--- config.mk ---
export PLATFORM = ihp-sg13g2
export DESIGN_NAME = ccg_sweep_ctrl
export DESIGN_NICKNAME = d
export VERILOG_FILES = /design/src/rtl/ccg_pkg.sv /design/src/rtl/ccg_misr.sv /design/src/rtl/ccg_sweep_ctrl.sv
export SDC_FILE = /design/constraint.sdc
export NUM_CORES = 1
export LEC_CHECK = 0
export BUFFER_PORTS_ARGS = -buffer_cell sg13g2_buf_2
export CAP_MARGIN = 20
export CORE_AREA = 22 22 85 88
export CTS_CLUSTER_SIZE = 8
export DETAILED_ROUTE_END_ITERATION = 16
export DIE_AREA = 0 0 107 110
export PLACE_DENSITY = 0.85
export SYNTH_ARGS = -nofsm -noshare
export SYNTH_HDL_FRONTEND = slang
export SYNTH_SLANG_ARGS = --single-unit
--- constraint.sdc ---
create_clock -name clk -period 2.35 [get_ports clk]
set_input_delay 0.1175 -clock clk [delete_from_list [all_inputs] [get_ports clk]]
set_output_delay 0.1175 -clock clk [all_outputs]
set_load 0.02 [all_outputs]
--- src/rtl/ccg_pkg.sv ---
// ----------------------------------------------------------------------------
// ccg_pkg
// Shared definitions for the CCGRCG truth-table sweep controller.
//   sweep_state_e      : controller FSM encoding
//   MISR_POLY_DEFAULT  : default MISR feedback taps for a 10-bit output CUT
// ----------------------------------------------------------------------------
package ccg_pkg;

   typedef enum logic [1:0] {
      ST_IDLE,
      ST_SETTLE,
      ST_EMIT,
      ST_DONE
   } sweep_state_e;

   localparam logic [9:0] MISR_POLY_DEFAULT = 10'h204;

endpackage

--- src/rtl/ccg_misr.sv ---
// ----------------------------------------------------------------------------
// ccg_misr
// Multiple-input signature register compacting every captured CUT row.
// Ports:
//   clk    : clock, rising edge
//   rst_n  : synchronous active-low reset, clears the signature
//   clr    : clear signature to 0 (priority over en)
//   en     : fold d into the signature this cycle
//   d      : captured CUT output row
//   sig    : current signature
// ----------------------------------------------------------------------------
module ccg_misr #(
   parameter int               N_OUT = 10,
   parameter logic [N_OUT-1:0] POLY  = 10'h204
) (
   input  logic             clk,
   input  logic             rst_n,
   input  logic             clr,
   input  logic             en,
   input  logic [N_OUT-1:0] d,
   output logic [N_OUT-1:0] sig
);

   logic [N_OUT-1:0] sig_reg;
   logic [N_OUT-1:0] sig_next;
   logic             fb;

   assign fb = sig_reg[N_OUT-1];

   // Shift left by one, fold in the taps when the MSB falls out, then xor the row.
   generate
      for (genvar gi = 0; gi < N_OUT; gi++) begin : g_bit
         if (gi == 0) begin : g_lsb
            assign sig_next[gi] = (fb & POLY[gi]) ^ d[gi];
         end else begin : g_upper
            assign sig_next[gi] = sig_reg[gi-1] ^ (fb & POLY[gi]) ^ d[gi];
         end
      end
   endgenerate

   always_ff @(posedge clk) begin
      if (!rst_n) begin
         sig_reg <= '0;
      end else if (clr) begin
         sig_reg <= '0;
      end else if (en) begin
         sig_reg <= sig_next;
      end
   end

   assign sig = sig_reg;

endmodule

--- src/rtl/ccg_sweep_ctrl.sv ---
// ----------------------------------------------------------------------------
// ccg_sweep_ctrl
// Exhaustive truth-table sequencer for one combinational CUT. Walks cut_x
// through 0 .. 2^N_IN-1, waits SETTLE cycles per vector, captures cut_f and
// presents each row on a valid/ready stream.
// Optional feature macro: CCG_SWEEP_MISR_EN adds the MISR and signature port.
// Ports:
//   clk, rst_n           : clock / synchronous active-low reset
//   start, abort         : begin sweep (IDLE only) / cancel sweep (no done)
//   busy, done           : sweep in progress / one-cycle end-of-sweep pulse
//   cut_x, cut_f         : vector to CUT / CUT response
//   row_valid, row_ready : row stream handshake
//   row_idx, row_data    : vector index and captured response of the row
//   signature            : MISR result (CCG_SWEEP_MISR_EN only)
// ----------------------------------------------------------------------------
module ccg_sweep_ctrl
   import ccg_pkg::*;
#(
   parameter int N_IN   = 3,
   parameter int N_OUT  = 10,
   parameter int SETTLE = 1
`ifdef CCG_SWEEP_MISR_EN
   ,
   parameter logic [N_OUT-1:0] MISR_POLY = N_OUT'(MISR_POLY_DEFAULT)
`endif
) (
   input  logic             clk,
   input  logic             rst_n,
   input  logic             start,
   input  logic             abort,
   output logic             busy,
   output logic             done,
   output logic [N_IN-1:0]  cut_x,
   input  logic [N_OUT-1:0] cut_f,
   output logic             row_valid,
   input  logic             row_ready,
   output logic [N_IN-1:0]  row_idx,
   output logic [N_OUT-1:0] row_data
`ifdef CCG_SWEEP_MISR_EN
   ,
   output logic [N_OUT-1:0] signature
`endif
);

   localparam int CNT_W = (SETTLE < 1) ? 1 : $clog2(SETTLE + 1);
   localparam logic [CNT_W-1:0] CNT_INIT = CNT_W'(SETTLE);
   // vec carries one extra bit so the last index compares without wrapping.
   localparam logic [N_IN:0]    VEC_LAST = (N_IN + 1)'((1 << N_IN) - 1);

   sweep_state_e     state_reg;
   sweep_state_e     state_next;
   logic [N_IN:0]    vec_reg;
   logic [N_IN:0]    vec_plus;
   logic [CNT_W-1:0] cnt_reg;
   logic [N_IN-1:0]  cut_x_reg;
   logic [N_IN-1:0]  row_idx_reg;
   logic [N_OUT-1:0] row_data_reg;
   logic             abort_hit;

   assign abort_hit = abort && (state_reg != ST_IDLE);
   assign vec_plus  = vec_reg + (N_IN + 1)'(1);

   // ---------------- state register ----------------
   always_ff @(posedge clk) begin
      if (!rst_n) begin
         state_reg <= ST_IDLE;
      end else begin
         state_reg <= state_next;
      end
   end

   // ---------------- next-state logic ----------------
   always_comb begin
      state_next = state_reg;
      if (abort_hit) begin
         state_next = ST_IDLE;
      end else begin
         case (state_reg)
            ST_IDLE:   if (start) state_next = ST_SETTLE;
            ST_SETTLE: if (cnt_reg == '0) state_next = ST_EMIT;
            ST_EMIT:   if (row_ready) state_next = (vec_reg == VEC_LAST) ? ST_DONE : ST_SETTLE;
            ST_DONE:   state_next = ST_IDLE;
            default:   state_next = ST_IDLE;
         endcase
      end
   end

   // ---------------- output logic ----------------
   always_comb begin
      busy      = (state_reg != ST_IDLE);
      done      = (state_reg == ST_DONE);
      row_valid = (state_reg == ST_EMIT);
   end

   // ---------------- datapath: vector, settle counter, row capture ----------------
   always_ff @(posedge clk) begin
      if (!rst_n) begin
         vec_reg      <= '0;
         cnt_reg      <= '0;
         cut_x_reg    <= '0;
         row_idx_reg  <= '0;
         row_data_reg <= '0;
      end else if (abort_hit) begin
         cut_x_reg <= '0;
      end else begin
         case (state_reg)
            ST_IDLE: begin
               if (start) begin
                  vec_reg   <= '0;
                  cut_x_reg <= '0;
                  cnt_reg   <= CNT_INIT;
               end
            end
            ST_SETTLE: begin
               if (cnt_reg != '0) begin
                  cnt_reg <= cnt_reg - CNT_W'(1);
               end else begin
                  row_data_reg <= cut_f;
                  row_idx_reg  <= vec_reg[N_IN-1:0];
               end
            end
            ST_EMIT: begin
               if (row_ready && (vec_reg != VEC_LAST)) begin
                  vec_reg   <= vec_plus;
                  cut_x_reg <= vec_plus[N_IN-1:0];
                  cnt_reg   <= CNT_INIT;
               end
            end
            ST_DONE: begin
               cut_x_reg <= '0;
            end
            default: begin
               cut_x_reg <= '0;
            end
         endcase
      end
   end

   assign cut_x    = cut_x_reg;
   assign row_idx  = row_idx_reg;
   assign row_data = row_data_reg;

`ifdef CCG_SWEEP_MISR_EN
   logic start_acc;
   logic capture_en;

   assign start_acc  = (state_reg == ST_IDLE) && start;
   assign capture_en = (state_reg == ST_SETTLE) && (cnt_reg == '0) && !abort;

   ccg_misr #(
      .N_OUT (N_OUT),
      .POLY  (MISR_POLY)
   ) u_misr (
      .clk   (clk),
      .rst_n (rst_n),
      .clr   (start_acc),
      .en    (capture_en),
      .d     (cut_f),
      .sig   (signature)
   );
`endif

endmodule

==> results.txt <==
The worst ir drop on vdd is between 2000 and 2500 uV. The final count of hold timing violations came out at 0. After detailed routing, the number of vias per cell comes to 5.06. The number of antenna cells inserted is 0. The utilization after layout came out at 0.655.

The final max-slew violation count is 0. The number of well taps is 0. The filler cell count came out at ~210.

After clock tree synthesis, the setup repair step added 0 buffers. For this run, the register share of the synthesized area comes to 0.516. The hold-fix buffer count after cts came out at 0.

The count of endpoints failing setup in the final report is 0. 34 I/O pins were placed. The Metal3 usage in global routing is 0.0682. The floorplan step defined a die boundary enclosing about 12000 sq um. The overflow left after global routing is 0.

The area growth from synthesis to final layout is 21.2%. The setup skew after layout came out at between 0.008 and 0.009 ns. In the final timing run, aggregate negative setup slack is 0 ns. Setup repair after global routing left no endpoint under its margin. The floorplan has 17 rows. Counting along the longest clock path gives a buffer depth of 2. Input and output buffers added on the ports amount to 33. The detailed router placed ~920 vias in this run.

The synthesized area per cell is approximately 18 sq um. The number of distinct library cells after synthesis came out at 27. After layout, the minimum clock period comes to roughly 1.2 ns. The count of instances resized after the clock tree is built is 0. The slew at the pin with the worst max-slew slack came out at 0.229 ns. The count of nets left with antenna violations after detail routing came out at 0. After synthesis the cells add up to ~2200 sq um.

Of the cells placed in the final design, the portion with a size suffix greater than 1 is 0.215. The first-pass iteration count of the detailed router came out at 4. The top cell types in the final layout, fill and taps aside, are sg13g2_buf_2, sg13g2_dfrbpq_1, sg13g2_tiehi. In the global route stage, Metal4 resource usage came out at 0.00163. The CTS sink count is 23.

The number of cells traversed by the worst hold path is 3. In the routed design, unresolved DRC markers number 0. The wire length of the first global-routing pass is 6380 um. The number of max-fanout violations in the final report is 0. The maximum number of pins on one net before global-route repair came out at 9. The endpoint required time on the critical path is roughly 2.4 ns. The number of CTS-inserted buffers came out at 5.

The initial antenna violation count came out at 0. The horizontal die dimension is 107 um. The maximum level of the CTS H-tree is 2.

The total power per unit cell area is 284 nW/um^2. The clock-pin transition on the worst setup and hold timing paths is 0.07 ns. The reported leakage power came out at 99.9 nW. The number of cells on the worst reg-to-reg path is 4. The data arrival time of the critical path came out at between 1 and 1.5 ns. The reported max-cap violation count came out at 0. The category of the most critical setup path is flip-flop to flip-flop. The run finished with clean final reports. The routed wire length per instance is ~22 um. The y dimension of the die is between 100 and 150 um. The wire length after detailed routing is 3980 um.

The clock latency at the later pin of the worst-skew pair came out at 0.20 ns. The count of state elements after synthesis is 23. The starting density of the core came out at 0.540. The critical-path maximum fanout is 8. STA classifies the critical path startpoint as a flip-flop. TritonCTS built the clock tree.

The routability congestion estimate came out at around 0.5. The core outline area came out at approximately 4000 sq um. The classification of the worst-slack hold path is input port to flip-flop. Of the available clock period, the critical path in the final layout requires 0.513. The most common library cell in the layout ignoring fill and taps is sg13g2_buf_2.

The via count of the first global-routing pass is 996. The achievable frequency is just over 800 MHz. The final-stage net count is between 150 and 200. The total number of yosys warnings is 1. The total half-perimeter wirelength after legalization and detailed placement is roughly 3300 um.

The fraction of Metal2 tracks used by global routing came out at 0.143. The number of DRC markers after the initial detailed-route iteration is 64. For this run, the total global-route usage over all layers was measured as 0.0510. Measured against its own limit, the worst slew margin works out to 0.909.

After technology mapping, the gate count stands at 120. The root buffer cell is sg13g2_buf_2. The flip-flop count of the largest register after layout came out at 10. STA classifies the critical path endpoint as a flip-flop.

The layer flagged by global routing as most heavily used is Metal2.
[per-stage QoR]
step / hold WS (ns) / power [mW] / area, sq um / std cells / setup WS (ns)
5_1_grt: 0.107 / 0.779 / 2650 / 181 / 1.04
3_3_place_gp: 0.275 / 0.635 / 2590 / 175 / 1.24
4_1_cts: 0.103 / 0.755 / 2650 / 181 / 1.14
6_report: 0.114 / 0.751 / 2650 / 181 / 1.14
3_5_place_dp: 0.287 / 0.638 / 2590 / 175 / 1.17
2_1_floorplan: 0.251 / 0.615 / 2340 / 142 / 1.39
[cell type report]
class,count,area [sq um],share of cell area
Clock buffer,5,45.4,0.0171
Clock inverter,1,5.44,0.00206
Inverter,4,23.6,0.00892
Multi-Input combinational cell,85,927,0.350
Sequential cell,23,1130,0.426
Tie cell,23,167,0.0631
Timing Repair Buffer,40,350,0.132
[cell families after synthesis]
group                  share of synthesized area
AO/OA/AOI/OAI                              0.121
XOR/XNOR                                 0.00665
buffers and inverters                     0.0557
flip-flops                                 0.516
multiplexers                               0.108
other                                    0.00333
AND/OR/NAND/NOR                            0.190
[report_power, final]
group,switching (mW),internal (mW)
clock network,0.0787,0.0438
registers,0.00598,0.541
logic,0.0438,0.0377
total,0.128,0.623
[worst paths after layout]
kind	slack (ns)	endpoint	from
worst max-delay path	1.14	row_data[7]	state_reg[1]
worst min register to register	0.31	vec_reg[3]	vec_reg[3]
worst min-delay path	0.11	vec_reg[0]	rst_n
worst max register to register	1.14	row_data[7]	state_reg[1]
[cell usage after synthesis]
cell / n / area [sq um]
sg13g2_nand3b_1: 3 / 38.1
sg13g2_a21oi_1: 11 / 99.8
sg13g2_buf_1: 4 / 29.0
sg13g2_nand2b_1: 4 / 36.3
sg13g2_nor3_1: 3 / 27.2
sg13g2_and2_1: 14 / 127
sg13g2_dfrbpq_1: 23 / 1130
sg13g2_a221oi_1: 1 / 14.5
sg13g2_inv_1: 3 / 16.3
sg13g2_buf_2: 1 / 9.07
sg13g2_mux2_1: 13 / 236
sg13g2_nand3_1: 1 / 9.07
sg13g2_or2_1: 2 / 18.1
sg13g2_buf_16: 1 / 45.4
sg13g2_nor4_1: 1 / 10.9
sg13g2_xor2_1: 1 / 14.5
sg13g2_a21o_1: 6 / 76.2
sg13g2_and3_1: 1 / 12.7
sg13g2_tiehi: 1 / 7.26
sg13g2_inv_2: 1 / 7.26
sg13g2_buf_4: 1 / 14.5
sg13g2_nor2_1: 3 / 21.8
sg13g2_nand2_1: 7 / 50.8
sg13g2_nand4_1: 1 / 10.9
sg13g2_nor2b_1: 4 / 36.3
sg13g2_o21ai_1: 8 / 72.6
sg13g2_or4_1: 1 / 14.5
[routing by layer]
metal   part of all wire  wire, um  vias up
Metal5                 0         0        -
Metal4             0.020        78        0
Metal3              0.37      1490       14
Metal2              0.61      2420      378
Metal1                 -         -      524
[worst max-delay path, cell delays in order, from the launching register on]
cell,delay [ns]
sg13g2_dfrbpq_1,0.24
sg13g2_or4_1,0.34
sg13g2_buf_1,0.22
sg13g2_mux2_1,0.19
sg13g2_and2_1,0.10
Note: power is estimated with default switching activity, not from simulation.
